===== config.mk =====
export PLATFORM = ihp-sg13g2
export DESIGN_NAME = ixc_mc_ofifo_packer
export DESIGN_NICKNAME = d
export VERILOG_FILES = /design/src/rtl/ixc_mc_ofifo_pkg.sv /design/src/rtl/ixc_mc_ofifo_linefmt.sv /design/src/rtl/ixc_mc_ofifo_packer.sv
export SDC_FILE = /design/constraint.sdc
export NUM_CORES = 1
export LEC_CHECK = 0
export ABC_AREA = 0
export BUFFER_PORTS_ARGS = -buffer_cell sg13g2_buf_1
export CAP_MARGIN = 20
export CELL_PAD_IN_SITES_DETAIL_PLACEMENT = 0
export CELL_PAD_IN_SITES_GLOBAL_PLACEMENT = 2
export CORE_UTILIZATION = 32
export CTS_CLUSTER_DIAMETER = 150
export DETAILED_ROUTE_END_ITERATION = 7
export PLACE_DENSITY_LB_ADDON = 0.05
export SLEW_MARGIN = 20
export SYNTH_ARGS = -nofsm -noshare
export SYNTH_HDL_FRONTEND = slang
export SYNTH_SLANG_ARGS = --single-unit

===== constraint.sdc =====
create_clock -name fclk -period 2.2 [get_ports fclk]
set_input_delay 0.33 -clock fclk [delete_from_list [all_inputs] [get_ports fclk]]
set_output_delay 0.33 -clock fclk [all_outputs]
set_load 0.01 [all_outputs]

===== src/rtl/ixc_mc_ofifo_pkg.sv =====
// ixc_mc_ofifo_pkg: shared definitions for the DUT-to-host output FIFO packer.
//   - header bit positions of the 64-bit packet header word
//   - packer FSM state encoding
//   - lines_of(): number of 256-bit lines used by a packet of len payload words
package ixc_mc_ofifo_pkg;

    localparam int VLEN  = 0;
    localparam int TID   = 16;
    localparam int RST   = 61;
    localparam int MARKN = 62;
    localparam int MARK  = 63;

    typedef enum logic [1:0] {
        ST_IDLE,
        ST_WRITE,
        ST_PUBLISH
    } state_t;

    // ceil((1 + len) / 4): header plus payload, four 64-bit lanes per line.
    function automatic logic [1:0] lines_of(input logic [3:0] len);
        return 2'((len + 4'd4) >> 2);
    endfunction

endpackage


===== src/rtl/ixc_mc_ofifo_linefmt.sv =====
// ixc_mc_ofifo_linefmt: combinational line formatter.
// Places the header and payload words of the packet stream into the four
// 64-bit lanes of line i_line; lanes past the end of the packet are zero.
//   i_hdr   header word (stream word 0)
//   i_data  payload, word k at [64k+63:64k]
//   i_len   payload length in words
//   i_line  line index within the packet (0..2)
//   o_line  formatted 256-bit line, lane 0 in [63:0]
module ixc_mc_ofifo_linefmt #(
    parameter int MAX_WORDS = 8
) (
    input  logic [63:0]            i_hdr,
    input  logic [64*MAX_WORDS-1:0] i_data,
    input  logic [3:0]             i_len,
    input  logic [1:0]             i_line,
    output logic [255:0]           o_line
);

    // Zero-extend the payload to 16 words so any 4-bit word index is legal.
    logic [15:0][63:0] w_words;
    assign w_words = 1024'(i_data);

    for (genvar l = 0; l < 4; l++) begin : g_lane
        logic [3:0] w_j;   // stream word index of this lane
        logic [3:0] w_k;   // payload word index (stream index minus header)
        assign w_j = {i_line, 2'b00} + 4'(l);
        assign w_k = w_j - 4'd1;
        assign o_line[64*l +: 64] = (w_j == 4'd0)  ? i_hdr :
                                    (w_k < i_len)  ? w_words[w_k] : 64'd0;
    end

endmodule


===== src/rtl/ixc_mc_ofifo_packer.sv =====
// ixc_mc_ofifo_packer: frames DUT call packets (header + payload) into
// 256-bit lines of a circular host-drained buffer.
//   fclk/hssResetN      clock, synchronous active-low reset
//   callValid/Ready     packet handshake; callTid, callLen, callData payload
//   hostRptr            host consumed-line pointer (with lap bit)
//   memWe/Addr/Data     buffer line write port
//   wptrPub             write pointer covering complete packets only
//   doorbell/Len        one-cycle pulse per packet with its line count
//   ovfErr              sticky protocol error
module ixc_mc_ofifo_packer
    import ixc_mc_ofifo_pkg::*;
#(
    parameter int ADDR_W    = 15,
    parameter int MAX_WORDS = 8
) (
    input  logic                    fclk,
    input  logic                    hssResetN,
    input  logic                    callValid,
    output logic                    callReady,
    input  logic [15:0]             callTid,
    input  logic [3:0]              callLen,
    input  logic [64*MAX_WORDS-1:0] callData,
    input  logic [ADDR_W:0]         hostRptr,
    output logic                    memWe,
    output logic [ADDR_W-1:0]       memAddr,
    output logic [255:0]            memData,
    output logic [ADDR_W:0]         wptrPub,
    output logic                    doorbell,
    output logic [1:0]              doorbellLen,
    output logic                    ovfErr
);

    localparam logic [ADDR_W:0] DEPTH    = {1'b1, {ADDR_W{1'b0}}};
    localparam logic [ADDR_W:0] MIN_FREE = (ADDR_W+1)'(3);

    state_t                  r_state, w_stateNxt;
    logic [ADDR_W:0]         r_wptr, r_wptrPub;
    logic                    r_rstFlag, r_ovf;
    logic [63:0]             r_hdr;
    logic [64*MAX_WORDS-1:0] r_data;
    logic [3:0]              r_len;
    logic [1:0]              r_lines, r_lineIdx;

    logic [ADDR_W:0]         w_used, w_free, w_wptrInc;
    logic                    w_usedBad, w_lenBad, w_accept, w_lastLine;
    logic [63:0]             w_hdr;
    logic [255:0]            w_line;

    // Space check modulo 2^(ADDR_W+1); used beyond the depth means the host
    // pointer has run ahead of anything we published.
    assign w_used    = r_wptr - hostRptr;
    assign w_free    = DEPTH - w_used;
    assign w_usedBad = (w_used > DEPTH);
    assign w_lenBad  = (callLen > 4'(MAX_WORDS));
    assign w_wptrInc = r_wptr + 1'b1;
    assign w_lastLine = (r_lineIdx == 2'(r_lines - 2'd1));

    // Room for the largest packet is required regardless of callLen, so
    // callReady never depends on the request itself.
    assign callReady = hssResetN && (r_state == ST_IDLE) && !r_ovf &&
                       !w_usedBad && (w_free >= MIN_FREE);
    assign w_accept  = callValid && callReady;

    // Header is built at accept; MARK captures the lap bit of the first line.
    always_comb begin
        w_hdr              = '0;
        w_hdr[VLEN +: 16]  = {12'd0, callLen};
        w_hdr[TID +: 16]   = callTid;
        w_hdr[RST]         = r_rstFlag;
        w_hdr[MARKN]       = ~r_wptr[ADDR_W];
        w_hdr[MARK]        = r_wptr[ADDR_W];
    end

    always_comb begin
        w_stateNxt = r_state;
        case (r_state)
            ST_IDLE:    if (w_accept && !w_lenBad) w_stateNxt = ST_WRITE;
            ST_WRITE:   if (w_lastLine) w_stateNxt = ST_PUBLISH;
            ST_PUBLISH: w_stateNxt = ST_IDLE;
            default:    w_stateNxt = ST_IDLE;
        endcase
    end

    always_ff @(posedge fclk) begin
        if (!hssResetN) begin
            r_state   <= ST_IDLE;
            r_wptr    <= '0;
            r_wptrPub <= '0;
            r_rstFlag <= 1'b1;
            r_ovf     <= 1'b0;
            r_hdr     <= '0;
            r_data    <= '0;
            r_len     <= '0;
            r_lines   <= '0;
            r_lineIdx <= '0;
        end else begin
            r_state <= w_stateNxt;
            case (r_state)
                ST_IDLE: begin
                    if (w_usedBad || (w_accept && w_lenBad)) r_ovf <= 1'b1;
                    if (w_accept && !w_lenBad) begin
                        r_hdr     <= w_hdr;
                        r_data    <= callData;
                        r_len     <= callLen;
                        r_lines   <= lines_of(callLen);
                        r_lineIdx <= '0;
                    end
                end
                ST_WRITE: begin
                    r_wptr    <= w_wptrInc;
                    r_lineIdx <= r_lineIdx + 2'd1;
                    // Publish on the last line so the new pointer is visible
                    // in the same cycle as the doorbell.
                    if (w_lastLine) r_wptrPub <= w_wptrInc;
                end
                ST_PUBLISH: r_rstFlag <= 1'b0;
                default: ;
            endcase
        end
    end

    ixc_mc_ofifo_linefmt #(.MAX_WORDS(MAX_WORDS)) u_linefmt (
        .i_hdr  (r_hdr),
        .i_data (r_data),
        .i_len  (r_len),
        .i_line (r_lineIdx),
        .o_line (w_line)
    );

    assign memWe       = (r_state == ST_WRITE);
    assign memAddr     = r_wptr[ADDR_W-1:0];
    assign memData     = memWe ? w_line : 256'd0;
    assign doorbell    = (r_state == ST_PUBLISH);
    assign doorbellLen = doorbell ? r_lines : 2'd0;
    assign wptrPub     = r_wptrPub;
    assign ovfErr      = r_ovf;

endmodule


===== ihp-sg13g2_excerpts/config.mk =====
# From ihp-sg13g2/config.mk (excerpt)
# The design's config.mk overrides what is set with ?=.
export DONT_USE_CELLS += \
sg13g2_lgcp_1 \
sg13g2_sighold \
sg13g2_slgcp_1 \
sg13g2_dfrbp_2
export CORE_MARGIN ?= 17.5
export PLACE_DENSITY ?= 0.65
export MIN_ROUTING_LAYER    ?= Metal2
export MAX_ROUTING_LAYER    ?= Metal5

===== ihp-sg13g2_excerpts/tech.lef =====
# From ihp-sg13g2/lef/sg13g2_tech.lef (excerpt)
LAYER Metal1
  TYPE ROUTING ;
  DIRECTION HORIZONTAL ;
  PITCH 0.42 ;
  WIDTH 0.16 ;
END Metal1
LAYER Metal2
  TYPE ROUTING ;
  DIRECTION VERTICAL ;
  PITCH 0.48 ;
  WIDTH 0.20 ;
END Metal2
LAYER Metal3
  TYPE ROUTING ;
  DIRECTION HORIZONTAL ;
  PITCH 0.42 ;
  WIDTH 0.20 ;
END Metal3
LAYER Metal4
  TYPE ROUTING ;
  DIRECTION VERTICAL ;
  PITCH 0.48 ;
  WIDTH 0.20 ;
END Metal4
LAYER Metal5
  TYPE ROUTING ;
  DIRECTION HORIZONTAL ;
  PITCH 0.42 ;
  WIDTH 0.20 ;
END Metal5
# From ihp-sg13g2/lef/sg13g2_stdcell.lef (excerpt)
SITE CoreSite
  CLASS CORE ;
  SIZE 0.48 BY 3.78 ;
END CoreSite

===== ihp-sg13g2_excerpts/setRC.tcl =====
# From ihp-sg13g2/setRC.tcl (excerpt)
# Resistance in kohm and capacitance in pF, per um of wire. Final timing uses extracted values instead.
set_layer_rc -layer Metal2 -resistance 2.53519E-03 -capacitance 1.69121E-04
set_layer_rc -layer Metal3 -resistance 1.54329E-03 -capacitance 1.82832E-04
set_layer_rc -layer Metal4 -resistance 6.31424E-04 -capacitance 1.66454E-04
set_layer_rc -layer Metal5 -resistance 6.84051E-04 -capacitance 8.57431E-05
set_wire_rc -signal -resistance 2.07259E-03 -capacitance 1.73072E-04
set_wire_rc -clock -resistance 2.48603E-03 -capacitance 1.44812E-04

===== ihp-sg13g2_excerpts/cells.lib =====
/* Excerpt of the cell library that the flow read, with its values unchanged. It holds, for a
   selection of cell families, the type with the most instances after synthesis of the first run.
   Some cells of the worst setup path after synthesis of the first run are included. Some of that
   path's arcs have their delay table, in full. Where several tables fit an arc's edges, the slowest
   sets its delay; tables that set no delay on this path are left out. Further tables are examples,
   with their first few index points only. Other cells, attributes and tables are omitted. */
/* ihp-sg13g2/lib/sg13g2_stdcell_typ_1p20V_25C.lib */
library (sg13g2_stdcell_typ_1p20V_25C) {
  delay_model : table_lookup;
  capacitive_load_unit (1,pf);
  leakage_power_unit : "1pW";
  time_unit : "1ns";
  voltage_unit : "1V";
  nom_temperature : 25;
  nom_voltage : 1.2;
  operating_conditions (sg13g2_stdcell_typ_1p20V_25C) {
    process : 1;
    temperature : 25;
    voltage : 1.2;
  }
  power_lut_template (POWER_7x7ds1) {
    variable_1 : input_transition_time;
    variable_2 : total_output_net_capacitance;
  }
  lu_table_template (TIMING_DELAY_7x7ds1) {
    variable_1 : input_net_transition;
    variable_2 : total_output_net_capacitance;
  }
  power_lut_template (passive_POWER_7x1ds1) {
    variable_1 : input_transition_time;
  }
  cell (sg13g2_a21oi_1) {
    area : 9.072;
    cell_leakage_power : 114.477;
    pin (Y) {
      direction : "output";
      function : "!((A1*A2)+B1)";
      max_capacitance : 0.3;
      internal_power () {
        related_pin : "B1";
        rise_power (POWER_7x7ds1) {
          index_1 ("0.0186, 0.0966, 0.174");
          index_2 ("0.001, 0.0234, 0.039");
          values ( \
            "0.00220478, 0.00264468, 0.0026041", \
            "0.00214634, 0.00240001, 0.00244723", \
            "0.00229774, 0.00232475, 0.00238325" \
          );
        }
      }
    }
    pin (A1) {
      direction : "input";
      capacitance : 0.00301392;
    }
    pin (A2) {
      direction : "input";
      capacitance : 0.00304949;
    }
    pin (B1) {
      direction : "input";
      capacitance : 0.00287829;
    }
  }
  cell (sg13g2_a21oi_2) {
    area : 14.5152;
    pin (Y) {
      direction : "output";
      function : "!((A1*A2)+B1)";
      max_capacitance : 0.6;
      timing () {
        related_pin : "B1";
        timing_sense : negative_unate;
        timing_type : combinational;
        when : "(A1 * !A2)";
        cell_rise (TIMING_DELAY_7x7ds1) {
          index_1 ("0.0186, 0.0966, 0.174, 0.3294, 0.6408, 1.263, 2.5074");
          index_2 ("0.001, 0.0468, 0.078, 0.1296, 0.216, 0.36, 0.6");
          values ( \
            "0.0401992, 0.177198, 0.267732, 0.416975, 0.666553, 1.08196, 1.77466", \
            "0.0660543, 0.212434, 0.303201, 0.452871, 0.702881, 1.11871, 1.81278", \
            "0.0811689, 0.246335, 0.338157, 0.487712, 0.737717, 1.15453, 1.84717", \
            "0.101726, 0.305888, 0.406276, 0.560024, 0.810386, 1.22611, 1.91903", \
            "0.129708, 0.396979, 0.519972, 0.694218, 0.957056, 1.37613, 2.06865", \
            "0.166471, 0.522301, 0.680492, 0.899651, 1.20706, 1.66057, 2.36242", \
            "0.214104, 0.6855, 0.900527, 1.18816, 1.58371, 2.13, 2.91472" \
          );
        }
      }
    }
    pin (A1) {
      direction : "input";
      capacitance : 0.00581304;
    }
    pin (A2) {
      direction : "input";
      capacitance : 0.00608028;
    }
    pin (B1) {
      direction : "input";
      capacitance : 0.00564011;
    }
  }
  cell (sg13g2_dfrbpq_1) {
    area : 48.9888;
    cell_leakage_power : 510.516;
    pin (Q) {
      direction : "output";
      function : "IQ";
      max_capacitance : 0.3;
    }
    pin (CLK) {
      direction : "input";
      capacitance : 0.00276968;
      internal_power () {
        rise_power (passive_POWER_7x1ds1) {
          index_1 ("0.0186, 0.0966");
          values ( \
            "0.0110468, 0.0106605" \
          );
        }
      }
    }
    pin (D) {
      direction : "input";
      capacitance : 0.00141962;
    }
    pin (RESET_B) {
      direction : "input";
      capacitance : 0.00508666;
    }
    ff (IQ,IQN) {
      clear : "RESET_B'";
      clocked_on : "CLK";
      next_state : "D";
    }
  }
  cell (sg13g2_nand2_1) {
    area : 7.2576;
    cell_leakage_power : 81.2456;
    pin (Y) {
      direction : "output";
      function : "!(A*B)";
      max_capacitance : 0.3;
    }
    pin (A) {
      direction : "input";
      capacitance : 0.00288593;
    }
    pin (B) {
      direction : "input";
      capacitance : 0.00297812;
    }
  }
  cell (sg13g2_nand2_2) {
    area : 10.8864;
    pin (Y) {
      direction : "output";
      function : "!(A*B)";
      max_capacitance : 0.6;
      timing () {
        related_pin : "B";
        timing_sense : negative_unate;
        timing_type : combinational;
        cell_fall (TIMING_DELAY_7x7ds1) {
          index_1 ("0.0186, 0.0966, 0.174, 0.3294, 0.6408, 1.263, 2.5074");
          index_2 ("0.001, 0.0468, 0.078, 0.1296, 0.216, 0.36, 0.6");
          values ( \
            "0.0335398, 0.133185, 0.199677, 0.309473, 0.493418, 0.799786, 1.31017", \
            "0.0573555, 0.170153, 0.237361, 0.347459, 0.53152, 0.838136, 1.34871", \
            "0.0707263, 0.201703, 0.271956, 0.383336, 0.567648, 0.874229, 1.38559", \
            "0.0874377, 0.253501, 0.332187, 0.450887, 0.638709, 0.946017, 1.45676", \
            "0.109149, 0.33448, 0.431088, 0.567201, 0.771483, 1.08904, 1.60204", \
            "0.141235, 0.454795, 0.580609, 0.752435, 0.993675, 1.34648, 1.8855", \
            "0.190172, 0.620193, 0.797667, 1.02807, 1.33693, 1.76615, 2.37824" \
          );
        }
      }
    }
    pin (A) {
      direction : "input";
      capacitance : 0.00559162;
    }
    pin (B) {
      direction : "input";
      capacitance : 0.00571313;
    }
  }
}

; ---- Use of the excerpt's cells after synthesis of the first run
[synth_cells_by_type]
columns = lib_cell, count, area_um2
row1 = nand2_1, 657, 4768.2
row2 = dfrbpq_1, 575, 28168.6
row3 = a21oi_1, 541, 4908.0
row4 = nand2_2, 201, 2188.2
row5 = a21oi_2, 3, 43.5
row6 = other types (34), 1742, 17812.7
row7 = all cells, 3719, 57889.2

; ---- Cell delays on the worst setup path before layout of the first run
; OpenSTA, ideal clock, no wires.
[synth_launch]
kind = input port to flip-flop
input_arrival_ns = 0.3300
[synth_path_arcs]
columns = lib_cell, arc, edges, input_transition_ns, fanout, load_pF, cell_delay_ns
row1 = buf_8, A->X, rise->rise, 0.0000, 5, 0.0138, 0.0518
row2 = nor2b_2, B_N->Y, rise->rise, 0.0196, 1, 0.0087, 0.1019
row3 = buf_8, A->X, rise->rise, 0.0550, 6, 0.0229, 0.0822
row4 = a221oi_1, B1->Y, rise->fall, 0.0266, 2, 0.0058, 0.0693
row5 = a21o_1, A2->X, fall->fall, 0.0870, 2, 0.0059, 0.1421
row6 = a221oi_1, B2->Y, fall->rise, 0.0368, 3, 0.0093, 0.1885
row7 = a22oi_1, A2->Y, rise->fall, 0.1852, 3, 0.0089, 0.1423
row8 = or3_1, A->X, fall->fall, 0.0949, 2, 0.0053, 0.1737
row9 = a21o_1, A1->X, fall->fall, 0.0412, 1, 0.0055, 0.1135
row10 = a21oi_2, B1->Y, fall->rise, 0.0350, 1, 0.0173, 0.0952
row11 = buf_16, A->X, rise->rise, 0.1019, 7, 0.1127, 0.1178
row12 = buf_16, A->X, rise->rise, 0.0447, 10, 0.1216, 0.0926
row13 = buf_16, A->X, rise->rise, 0.0447, 10, 0.1734, 0.1029
row14 = buf_16, A->X, rise->rise, 0.0572, 10, 0.0595, 0.0863
row15 = nand2_2, B->Y, rise->fall, 0.0303, 1, 0.0031, 0.0418
row16 = o21ai_1, B1->Y, fall->rise, 0.0230, 1, 0.0014, 0.0290
[synth_path_end]
arrival_time_ns = 1.9610
t_required_ns = 2.0729
slack_ns = 0.1119

==> summary.md, run 1 <==
| Metric | Value |
|---|---|
| Status | finished with violations |
| Violated checks | fanout limit, setup timing |
| Combinational Power Share | about 7.0% |
| Die ar. | 211,900 um2 |
| Main flop type after synthesis | dfrbpq_1 |
| Via Count | 29.08k |
| Crit path DAT | 2.62 ns |
| Share of cells above drive strength 1 | 14.43% |
| Unrepaired setup endpoints after global routing | true |
| Total wire length | 175.9 mm |
| CTS tree | built |
| Power share of the clock group | 37.7% |
| Most used cell along the critical path | buf_4 |
| Power Density | between 300 and 400 nW/um2 |
| Fin crit share | 109.1% |
| Slew headroom | 84.60% |
| Sw Share | 17.12% |
| Clock Pin Slew Worst Setup and Hold Paths | 0.03 ns |
| Post-synthesis register bit count | 575 |
| Total global-route track usage | a little over a tenth |
| Hold Path Class | in -> reg |
| Routability cong. | 0.5877 |
| Final Power | 26.40 mW |
| Vias per cell | 5.173 |
| Crit path cell chain | nand2b_2 -> a221oi_1 -> buf_2 -> o21ai_1 -> buf_4 -> buf_8 -> nor4_1 -> a221oi_1 -> xnor2_1 -> and4_1 -> buf_1 -> a21oi_2 -> buf_4 -> buf_8 -> buf_16 -> buf_16 -> buf_4 -> buf_16 -> buf_4 -> nand2_2 -> o21ai_1 |
| Net Sw Power | 4.521 mW |
| Clock tree buffer depth | 3 |
| Total of max-cap violations | 0 |
| CP max stage delay | 0.21 ns |
| TritonRoute pass-1 iters | 5 |
| Worst vdd ir | 10.87 mV |
| Commonest non-fill, non-tap cells in the layout | 1,221 x buf_1, 590 x nand2_1, 575 x tiehi |
| Critical path class | reg -> reg |
| Fill cell count | 11.26k |
| Number of synthesis warnings | 1 |
| Final setup fails | 512 |
| FF/Latch Area | between 20,000 and 30,000 um2 |
| Commonest non-fill, non-tap cell in the layout | buf_1 |
| Setup TNS | -46.80 ns |
| Vias in the first global route | 31.39k |
| Pre-CTS setup slack | -0.6933 ns |
| Area taken by multi-input logic gates | 24,940 um2 |
| Hold Violations, Final | 0 |
| DIE WIDTH | 460.3 um |
| Core Area | 179,800 um2 |
| CTS root buf | buf_16 |
| DP Cell Count | 5,410 |
| First-pass GRT wire length | 246.8 mm |
| Largest net degree at the start of global routing | 17 |
| TritonCTS Sinks | 575 |
| Mapped Area | 57,890 um2 |
| Number of H-tree levels | 4 |
| Layout net count | 6,163 |
| Worst-Skew Late Latency | between 0.3 and 0.4 ns |
| Synth Area per Inst | 15.57 um2 |
| Initial antenna violation count | 10 |
| Lkg Pwr | 6656 nW |
| Initial Util | 32.19% |
| Worst EP required | 2.42 ns |
| Critical path endpoint category | flop |
| Fmax | 416.6 MHz |
| Sequential element share of the synthesized area | 48.66% |
| Detail Route Antenna Nets | 0 |
| Port Buffers | 843 |
| Crit-path leading delay family | buffers and inverters |
| Crit path max fanout | 8 |
| Internal | 21.87 mW |
| Final Worst Setup Slack | -0.2004 ns |
| Final worst path period need | 2.400 ns |
| Fin Clk Skew | approximately 0.012 ns |
| Max Slew Vio Count | 0 |
| Die H | 460.3 um |
| CP bufs+invs | 11 |
| Row Count | 112 |
| Drt initial violations | 1,170 |
| WL/cell | 31.29 um |
| CTS buffer count | 90 |
| Synth Instances | 3,719 |
| Max-fanout violation count | 1 |
| Drt drc | 0 |
| Critical-path top delay cell | a221oi_1 |
| Yosys cell types | 39 |
| I/O Pins | 844 |
| Non-Filler Instances | roughly 5.6k |
| Sequential share of power | 55.3% |
| GRT overflow | 0 |
| Worst slew pin tran | a little under 0.4 ns |
| # Taps | 0 |
| Area growth syn-to-layout | 40.18% |
| Hpwl dp | between 100 and 150 mm |
| Type of origin of the critical path | flop |
synthesized netlist by cell type, drive strengths merged, types with 8 or more instances:
| library cell | instances | area (um2) |
|---|---|---|
| a21oi | 544 | 4951 |
| a221oi | 8 | 116.1 |
| a22oi | 28 | 303.8 |
| and2 | 243 | 2204 |
| buf | 345 | 5284 |
| dfrbpq | 575 | 28170 |
| inv | 21 | 116.1 |
| nand2 | 858 | 6956 |
| nand2b | 286 | 2616 |
| nand3 | 23 | 208.7 |
| nand4 | 9 | 97.98 |
| nor2 | 337 | 2449 |
| nor2b | 20 | 203.2 |
| nor3 | 19 | 186.9 |
| o21ai | 324 | 2939 |
| xnor2 | 23 | 333.8 |
| xor2 | 16 | 232.2 |
power groups by stage:
| stage | registers (mW) | clock network (mW) | logic (mW) |
|---|---|---|---|
| floorplan | 14.7 | 0 | 0.835 |
| global placement | 14.7 | 0 | 1.50 |
| detailed placement | 14.7 | 0 | 1.49 |
| CTS | 14.6 | 10.1 | 1.77 |
| global route | 14.6 | 10.5 | 2.03 |
| finish | 14.6 | 9.95 | 1.84 |
layer usage:
metal	track usage, %	up-vias	routed length [um]
Metal3	18.57	294	85410
Metal1	-	15807	-
Metal4	0.1172	22	2439
Metal5	0	-	185
Metal2	23.30	12959	87900
cell type report:
cell class / count / area share (%)
Inverter: 21 / 0.1498
Antenna cell: 3 / 0.02012
Clock buffer: 99 / 5.507
Sequential cell: 575 / 34.72
Multi-Input combinational cell: 2777 / 30.74
Tie cell: 575 / 5.142
Timing Repair Buffer: 1572 / 23.72
through the flow:
stage	hold slack, ns	util, %	cell area (um2)
finish	0.1306	45.12	81150
global route	0.01683	45.11	81130
CTS	0.02122	44.22	79530
detailed placement	0.2835	38.51	69260
global placement	0.2808	38.50	69240
floorplan	0.2697	-	62060
cell families after synthesis:
kind of cell	after synthesis	synth area share [%]
xor+xnor	39	0.9779
mux	4	0.1254
other cells	1	0.01254
compound gates	911	14.51
flops	575	48.66
buf+inv	366	9.328
simple gates	1823	26.39
timing repair:
item / CTS / global route
hold buffers: 0 / 0
pin swaps: 288 / 83
setup buffers: 83 / 47
resized for setup: 478 / 202
endpoints found under the setup margin: 758 / 700
path summary, 6_finish.rpt:
path	depth (start not counted)	slack, ns	from	endpoint
worst max-delay path	21	-0.20	r_wptr[1]	r_data[186]
worst min-delay path	3	0.13	callData[368]	r_data[368]
worst max register to register	21	-0.20	r_wptr[1]	r_data[186]
worst min register to register	2	0.29	r_data[207]	r_data[207]
tightest hold or removal path, cell delays in order:
cell and delay [ns]:
buf_1 0.05, nand2_1 0.03, o21ai_1 0.04
flip-flops by register name, summed over array words and instances, names as in the netlist, 2 cells and up:
signal / cells
r_data: 512
r_state: 2
r_lines: 2
r_len: 3
r_lineIdx: 2
wptrPub: 16
r_hdr: 20
r_wptr: 16
Power figures use the tool's default switching activity.
==> run 2, diff against run 1 <==
--- a/config.mk
+++ b/config.mk
@@ -5,15 +5,15 @@
 export SDC_FILE = /design/constraint.sdc
 export NUM_CORES = 1
 export LEC_CHECK = 0
-export ABC_AREA = 0
+export ABC_AREA = 1
 export BUFFER_PORTS_ARGS = -buffer_cell sg13g2_buf_1
 export CAP_MARGIN = 20
 export CELL_PAD_IN_SITES_DETAIL_PLACEMENT = 0
 export CELL_PAD_IN_SITES_GLOBAL_PLACEMENT = 2
-export CORE_UTILIZATION = 32
+export CORE_UTILIZATION = 30
 export CTS_CLUSTER_DIAMETER = 150
 export DETAILED_ROUTE_END_ITERATION = 7
-export PLACE_DENSITY_LB_ADDON = 0.05
+export PLACE_DENSITY = 0.87
 export SLEW_MARGIN = 20
 export SYNTH_ARGS = -nofsm -noshare
 export SYNTH_HDL_FRONTEND = slang
==> run 2 against run 1 <==
Against the previous run: the flow still finishes with violations (fanout limit, setup timing); non-clock buffer count fell by 34; core utilization fell by 1.4 points; worst setup slack got worse by 0.26 ns; critical path depth rose by 8; clock power fell by 2%; via count fell by 0.31%; global-route usage fell by 0.81 points; combinational power rose by 34%; synthesized cell count fell by 3.0%; flip-flop and latch count did not move; largest cell class unchanged; highest routed layer unchanged.
==> summary.md, run 2 <==
| Metric | Value |
|---|---|
| Worst vdd ir | 10.07 mV (was 10.87 mV) |
| Critical path class | reg -> reg (unchanged) |
| Total wire length | 159.6 mm (was 175.9 mm) |
| Final Power | 27.13 mW (was 26.40 mW) |
| CTS root buf | buf_16 (unchanged) |
| Area contributors post-synth | dfrbpq_1 53%, a21oi_1 14%, o21ai_1 9.8% (was dfrbpq_1 49%, a21oi_1 8.5%, nand2_1 8.2%) |
| Commonest non-fill, non-tap cells in the layout | 1,185 x buf_1, 784 x a21oi_1, 586 x inv_1 (was 1,221 x buf_1, 590 x nand2_1, 575 x tiehi) |
| Largest net degree at the start of global routing | 17 (unchanged) |
| CTS tree | built (unchanged) |
| Synth top cells by count | 836 x a21oi_1, 587 x inv_1, 575 x dfrbpq_1, 575 x o21ai_1, 294 x nand2_1 (was 657 x nand2_1, 575 x dfrbpq_1, 541 x a21oi_1) |
| CP Launch Point | r_wptr[1] (unchanged) |
| Final core utilization | 43.76% (was 45.12%) |
| Hpwl dp | 130.5 mm (was 145.4 mm) |
| Worst EP required | 2.43 ns (was 2.42 ns) |
| Via Count | 28.99k (was 29.08k) |
| Violated checks | fanout limit, setup timing (unchanged) |
| Critical path endpoint category | flop (unchanged) |
| Worst slew pin tran | 0.3241 ns (was 0.3862 ns) |
| Unrepaired setup endpoints after global routing | true (unchanged) |
| Lkg Pwr | 6663 nW (was 6656 nW) |
| Core Area | 176,800 um2 (was 179,800 um2) |
| Post-synthesis compound-gate area fraction | 24.63% (was 14.51%) |
| Placed cell area | 65,510 um2 (was 69,260 um2) |
| TritonRoute pass-1 iters | 5 (unchanged) |
| Initial Util | 30.23% (was 32.19%) |
| Number of synthesis warnings | 1 (unchanged) |
| Mux cell area share after synthesis | 0% (was 0.1254%) |
| Most used cell along the critical path | nand2_1 (was buf_4) |
| CP bufs+invs | 6 (was 11) |
| Main flop type after synthesis | dfrbpq_1 (unchanged) |
| Fin crit share | 120.9% (was 109.1%) |
| Yosys top cell by area | dfrbpq_1 (unchanged) |
| Routability cong. | 0.6066 (was 0.5877) |
| Die H | 457.1 um (was 460.3 um) |
| Worst-Skew Late Latency | 0.37 ns (was 0.35 ns) |
| Most flop-heavy register | r_data (unchanged) |
| Port Buffers | 843 (unchanged) |
| GRT overflow | 0 (unchanged) |
| Final worst path period need | 2.660 ns (was 2.400 ns) |
| Largest regs | r_data x512, r_hdr x20 (unchanged) |
| Commonest non-fill, non-tap cell in the layout | buf_1 (unchanged) |
| Crit path DAT | 2.89 ns (was 2.62 ns) |
| Die ar. | 209,000 um2 (was 211,900 um2) |
| RR Endpoint | r_data[208] (was r_data[186]) |
| Number of H-tree levels | 4 (unchanged) |
| DIE WIDTH | 457.1 um (was 460.3 um) |
| Max reg flops | 512 (unchanged) |
| CP max stage delay | 0.21 ns (about the same) |
| Vias per cell | 5.264 (was 5.173) |
| Non-Filler Instances | 5,508 (was 5,622) |
| Vias in the first global route | 29.84k (was 31.39k) |
| R2R setup slack | -0.46 ns (was -0.20 ns) |
| Detail Route Antenna Nets | 0 (unchanged) |
| Max Slew Vio Count | 0 (unchanged) |
| Hold Path Sink | r_data[7] (was r_data[368]) |
| Fin Clk Skew | 0.02858 ns (was 0.01177 ns) |
| Post-synthesis xor/xnor area fraction | 0.7602% (was 0.9779%) |
| Final Worst Setup Slack | -0.4596 ns (was -0.2004 ns) |
| Initial antenna violation count | 1 (was 10) |
| Layout net count | 6,051 (was 6,163) |
| Count leader, synth | a21oi_1 (was nand2_1) |
| Fmax | 376.0 MHz (was 416.6 MHz) |
| Final setup fails | 575 (was 512) |
| Share of Yosys cell area claimed by the top area cell type | 52.69% (was 48.66%) |
| TritonCTS Sinks | 575 (unchanged) |
| Crit-path leading delay family | simple AND/OR/NAND/NOR gates (was buffers and inverters) |
| I/O Pins | 844 (unchanged) |
| Total of max-cap violations | 0 (unchanged) |
| Largest family of logic cells by synthesized area | compound AO/OA/AOI/OAI gates (was simple AND/OR/NAND/NOR gates) |
| Clock Pin Slew Worst Setup and Hold Paths | 0.03 ns (about the same) |
| Yosys cell types | 26 (was 39) |
| Min-delay src | callData[7] (was callData[368]) |
| Drt initial violations | 1,491 (was 1,170) |
| WL/cell | 28.98 um (was 31.29 um) |
| Max-fanout violation count | 1 (unchanged) |
| Share of cells above drive strength 1 | 8.807% (was 14.43%) |
| Row Count | 111 (was 112) |
| Cell area after layout | 77,380 um2 (was 81,150 um2) |
| Post-synthesis simple-gate area fraction | 9.333% (was 26.39%) |
| Hold Path Class | in -> reg (unchanged) |
| Crit path max fanout | 8 (unchanged) |
| DP Cell Count | 5,290 (was 5,410) |
| Area growth syn-to-layout | 44.75% (was 40.18%) |
| Hold depth | 3 (unchanged) |
| Post-synthesis register bit count | 575 (unchanged) |
| First-pass GRT wire length | 228.8 mm (was 246.8 mm) |
| Type of origin of the critical path | flop (unchanged) |
| Power Density | 350.6 nW/um2 (was 325.3 nW/um2) |
| # Taps | 0 (unchanged) |
| Clock tree buffer depth | 3 (unchanged) |
| Total global-route track usage | 9.601% (was 10.41%) |
| Mapped Area | 53,460 um2 (was 57,890 um2) |
| Worst R2R Start | r_wptr[1] (unchanged) |
| Reg2reg path depth | 29 (was 21) |
| Critical-path top delay cell | dfrbpq_2 (was a221oi_1) |
| Hold Violations, Final | 0 (unchanged) |
| Status | finished with violations (unchanged) |
| Sequential element share of the synthesized area | 52.69% (was 48.66%) |
| Drt drc | 0 (unchanged) |
| Synth Area per Inst | 14.81 um2 (was 15.57 um2) |
| Synth Instances | 3,609 (was 3,719) |
| CTS buffer count | 89 (was 90) |
| Slew headroom | 87.08% (was 84.60%) |
## run 2: cell types whose count changed after synthesis, moves of 13 or more
cell / previous run / this run
inv_1: 20 / 587
nand2_1: 657 / 294
a21oi_1: 541 / 836
o21ai_1: 324 / 575
nand2b_1: 282 / 40
and2_1: 243 / 5
nand2_2: 201 / 8
buf_4: 19 / 87
buf_8: 88 / 34
nor2_1: 336 / 282
buf_16: 31 / 2
buf_2: 13 / 0
## run 2: cells by family (layout without fill, tap and decap cells)
kind of cell           Yosys count  count (layout)
AO/OA/AOI/OAI                 1444            1444
XOR/XNOR                        28              28
buffers and inverters          899            2223
flip-flops                     575             575
other                            1             576
AND/OR/NAND/NOR                662             662
## run 2: layout make-up
class,instances,area [um2]
Tie cell,575,4173
Inverter,587,3221
Antenna cell,1,5.443
Sequential cell,575,28170
Clock inverter,1,5.443
Multi-Input combinational cell,2134,18880
Fill cell,10968,99440
Timing Repair Buffer,1538,18530
Clock buffer,97,4400
## run 2: power by group
part           switching [mW]  internal [mW]
Sequential              0.137           14.8
Combinational            1.34           1.12
Clock                    3.35           6.40
## run 2: what timing repair did
action	4_1_cts	5_1_grt
pin swaps	117	112
endpoints found under the hold margin	0	40
endpoints found under the setup margin	731	802
hold buffers	0	40
setup buffers	61	31
resized for setup	466	154
## run 2: worst max-delay path by stage
stage / end / slack, ns / cells past startpoint
final: r_data[208] / -0.46 / 29
after global routing: r_data[314] / -0.89 / 26
after CTS: r_data[250] / -0.40 / 27
after detailed placement: r_data[339] / -0.83 / 28
after global placement: r_data[396] / -0.69 / 29
after floorplan: r_data[359] / -0.09 / 26
## run 2: per-layer routing
metal,track usage (%),routed length (um),up-vias
Metal4,0.1506,3542,2
Metal3,15.06,68710,403
Metal1,-,-,15335
Metal2,24.00,87360,13253
Metal5,0,15,-
## run 2: through the flow
stage / setup WS (ns) / hold slack [ns] / setup TNS, ns
5_1_grt: -0.8949 / 0.0001072 / -488.58
2_1_floorplan: -0.08749 / 0.2652 / -31.29
4_1_cts: -0.4007 / 0.07267 / -183.61
3_3_place_gp: -0.6866 / 0.2753 / -325.06
6_report: -0.4596 / 0.1790 / -188.00
3_5_place_dp: -0.8342 / 0.2777 / -334.15
## run 2: worst reg2reg max path: cells and delay by family, from the launching register on
kind | cells | stage delay (ns)
simple gates | 19 | 1.31
buf+inv | 6 | 0.58
flops | 1 | 0.21
compound gates | 4 | 0.40
==> run 3, diff against run 2 <==
--- a/config.mk
+++ b/config.mk
@@ -10,10 +10,11 @@
 export CAP_MARGIN = 20
 export CELL_PAD_IN_SITES_DETAIL_PLACEMENT = 0
 export CELL_PAD_IN_SITES_GLOBAL_PLACEMENT = 2
-export CORE_UTILIZATION = 30
+export CORE_UTILIZATION = 34
 export CTS_CLUSTER_DIAMETER = 150
 export DETAILED_ROUTE_END_ITERATION = 7
-export PLACE_DENSITY = 0.87
+export PLACE_DENSITY = 0.93
+export RECOVER_POWER = 100
 export SLEW_MARGIN = 20
 export SYNTH_ARGS = -nofsm -noshare
 export SYNTH_HDL_FRONTEND = slang
==> constraint.sdc (replaced) <==
create_clock -name fclk -period 2.5 [get_ports fclk]
set_input_delay 0.375 -clock fclk [delete_from_list [all_inputs] [get_ports fclk]]
set_output_delay 0.375 -clock fclk [all_outputs]
set_load 0.01 [all_outputs]
==> run 3 against run 2 <==
Against the previous run: highest routed layer unchanged; sequential share of layout area up 1.9 points; clock power fell by 12%; non-clock buffer count shrank 97; global-route usage rose by 0.41 points; fmax increased by 2.3%; clock skew decreased by 0.015 ns; the run still ends with fanout limit, setup timing unresolved; sequential power down 12%; final area is 5.1% lower; core utilization increased by 3.4 points; critical path depth unchanged.
==> summary.md, run 3 (synthesized netlist as in run 2, its figures left out) <==
| Metric | Value |
|---|---|
| Ant. Diodes | 0 (was 1) |
| Setup TNS | -4.377 ns (was -188.00 ns) |
| Vias per cell | 5.239 (was 5.264) |
| Fill cell count | 9,400 (was 10.97k) |
| CTS tree | built (unchanged) |
| Cell area after layout | 73,470 um2 (was 77,380 um2) |
| I/O Pins | 844 (unchanged) |
| CTS root buf | buf_16 (unchanged) |
| Clock Pin Slew Worst Setup and Hold Paths | 0.03 ns (about the same) |
| Row Count | 104 (was 111) |
| WL/cell | 27.71 um (was 28.98 um) |
| Max reg flops | 512 (unchanged) |
| Crit path DAT | 2.82 ns (was 2.89 ns) |
| Total of max-cap violations | 0 (unchanged) |
| Fmax | 384.5 MHz (was 376.0 MHz) |
| Violated checks | fanout limit, setup timing (unchanged) |
| Largest net degree at the start of global routing | 17 (unchanged) |
| Clock tree buffer depth | 3 (unchanged) |
| CTS buffer count | 89 (unchanged) |
| Final setup fails | 149 (was 575) |
| CP max stage delay | 0.20 ns (was 0.21 ns) |
| Drt initial violations | 1,513 (was 1,491) |
| Detail Route Antenna Nets | 0 (unchanged) |
| Die H | 431.5 um (was 457.1 um) |
| Critical path class | reg -> reg (unchanged) |
| Core Area | 155,700 um2 (was 176,800 um2) |
| Fin crit share | 104.0% (was 120.9%) |
| Commonest non-fill, non-tap cells in the layout | 1,197 x buf_1, 816 x a21oi_1, 588 x inv_1 (was 1,185 x buf_1, 784 x a21oi_1, 586 x inv_1) |
| Hpwl dp | 124.3 mm (was 130.5 mm) |
| Drt drc | 0 (unchanged) |
| Final Worst Setup Slack | -0.1008 ns (was -0.4596 ns) |
| Hold depth | 3 (unchanged) |
| Commonest non-fill, non-tap cell in the layout | buf_1 (unchanged) |
| Routability cong. | 0.6140 (was 0.6066) |
| DIE WIDTH | 431.5 um (was 457.1 um) |
| Vias in the first global route | 28.87k (was 29.84k) |
| TritonRoute pass-1 iters | 5 (unchanged) |
| Number of H-tree levels | 4 (unchanged) |
| Initial Util | 34.34% (was 30.23%) |
| Largest regs | r_data x512, r_hdr x20 (unchanged) |
| Total wire length | 149.9 mm (was 159.6 mm) |
| Worst slew pin tran | 0.2836 ns (was 0.3241 ns) |
| Hold slack | 0.2335 ns (was 0.1790 ns) |
| Type of origin of the critical path | flop (unchanged) |
| Hold Violations, Final | 0 (unchanged) |
| Max-fanout violation count | 1 (unchanged) |
| Fin Clk Skew | 0.01393 ns (was 0.02858 ns) |
| Worst EP required | 2.71 ns (was 2.43 ns) |
| Placed cell area | 65,070 um2 (was 65,510 um2) |
| Status | finished with violations (unchanged) |
| Crit path max fanout | 8 (unchanged) |
| First-pass GRT wire length | 214.4 mm (was 228.8 mm) |
| Lkg Pwr | 5525 nW (was 6663 nW) |
| Final Power | 23.59 mW (was 27.13 mW) |
| Layout net count | 5,954 (was 6,051) |
| Via Count | 28.34k (was 28.99k) |
| Critical-path top delay cell | dfrbpq_2 (unchanged) |
| # Taps | 0 (unchanged) |
| Port Buffers | 843 (unchanged) |
| Power Density | 321.0 nW/um2 (was 350.6 nW/um2) |
| GRT overflow | 0 (unchanged) |
| TritonCTS Sinks | 575 (unchanged) |
| Slew headroom | 88.69% (was 87.08%) |
| Worst vdd ir | 5.947 mV (was 10.07 mV) |
| Max Slew Vio Count | 0 (unchanged) |
| Unrepaired setup endpoints after global routing | true (unchanged) |
| Hold Path Class | in -> reg (unchanged) |
| Worst-Skew Late Latency | 0.35 ns (was 0.37 ns) |
| Area growth syn-to-layout | 37.43% (was 44.75%) |
| Critical path endpoint category | flop (unchanged) |
| Initial antenna violation count | 2 (was 1) |
| Share of cells above drive strength 1 | 7.209% (was 8.807%) |
| Total global-route track usage | 10.01% (was 9.601%) |
| Final worst path period need | 2.601 ns (was 2.660 ns) |
| Die ar. | 186,200 um2 (was 209,000 um2) |
| Reg2reg path depth | 29 (unchanged) |
| Most flop-heavy register | r_data (unchanged) |
-- run 3: changes by cell type in the layout (fill, tap and decap cells not counted), moves of 5 or more --
| cell | change |
|---|---|
| buf_16 | -63 |
| dlygate4sd3_1 | -40 |
| a21oi_1 | +32 |
| a21oi_2 | -32 |
| buf_8 | -16 |
| buf_2 | +15 |
| buf_1 | +12 |
| nand2_1 | -6 |
| nand2_2 | +6 |
| buf_4 | -5 |
-- run 3: layout make-up --
class                      count  area (um2)  area share, %
clock buffer                  97        4400          5.988
inverter                     587        3195          4.349
sequential                   575       28170          38.34
clock inverter                 1       5.443       0.007408
multi-input combinational   2134       18740          25.50
timing repair buffer        1441       14790          20.13
tie                          575        4173          5.680
-- run 3: final timing paths --
path,from,endpoint,slack (ns)
worst min-delay path,callData[264],r_data[264],0.23
worst max register to register,r_wptr[1],r_data[450],-0.10
worst min register to register,r_data[28],r_data[28],0.28
worst max-delay path,r_wptr[1],r_data[450],-0.10
-- run 3: power by group --
part           internal (mW)  switching (mW)
combinational          0.801            1.11
sequential              13.0           0.123
clock                   5.63            2.91
total                   19.4            4.15
-- run 3: stage by stage --
| step | cells | setup slack [ns] | utilization [%] |
|---|---|---|---|
| 6_report | 5410 | -0.1008 | 47.20 |
| 5_1_grt | 5410 | -0.3318 | 47.20 |
| 4_1_cts | 5389 | -0.1098 | 46.34 |
| 3_5_place_dp | 5255 | -0.5939 | 41.80 |
| 3_3_place_gp | 5253 | -0.3982 | 41.79 |
| 2_1_floorplan | 4183 | 0.1263 | - |
-- run 3: what timing repair did --
item                       CTS  global route
resized for setup          268           124
setup endpoints to repair  631           675
setup buffers               38            26
hold buffers                 0             0
pin swaps                   80            72
-- run 3: critical path: cells and delay by family (launching register included) --
kind	cells	cell delay (ns)
AO/OA/AOI/OAI	4	0.39
flip-flops	1	0.20
buffers and inverters	6	0.53
AND/OR/NAND/NOR	19	1.36
-- run 3: metal layers --
| layer | up-vias | wire length (um) | track usage (%) |
|---|---|---|---|
| Metal1 | 15147 | - | - |
| Metal2 | 12735 | 80520 | 24.73 |
| Metal3 | 456 | 65390 | 15.89 |
| Metal4 | 4 | 3989 | 0.2351 |
| Metal5 | - | 28 | 0 |
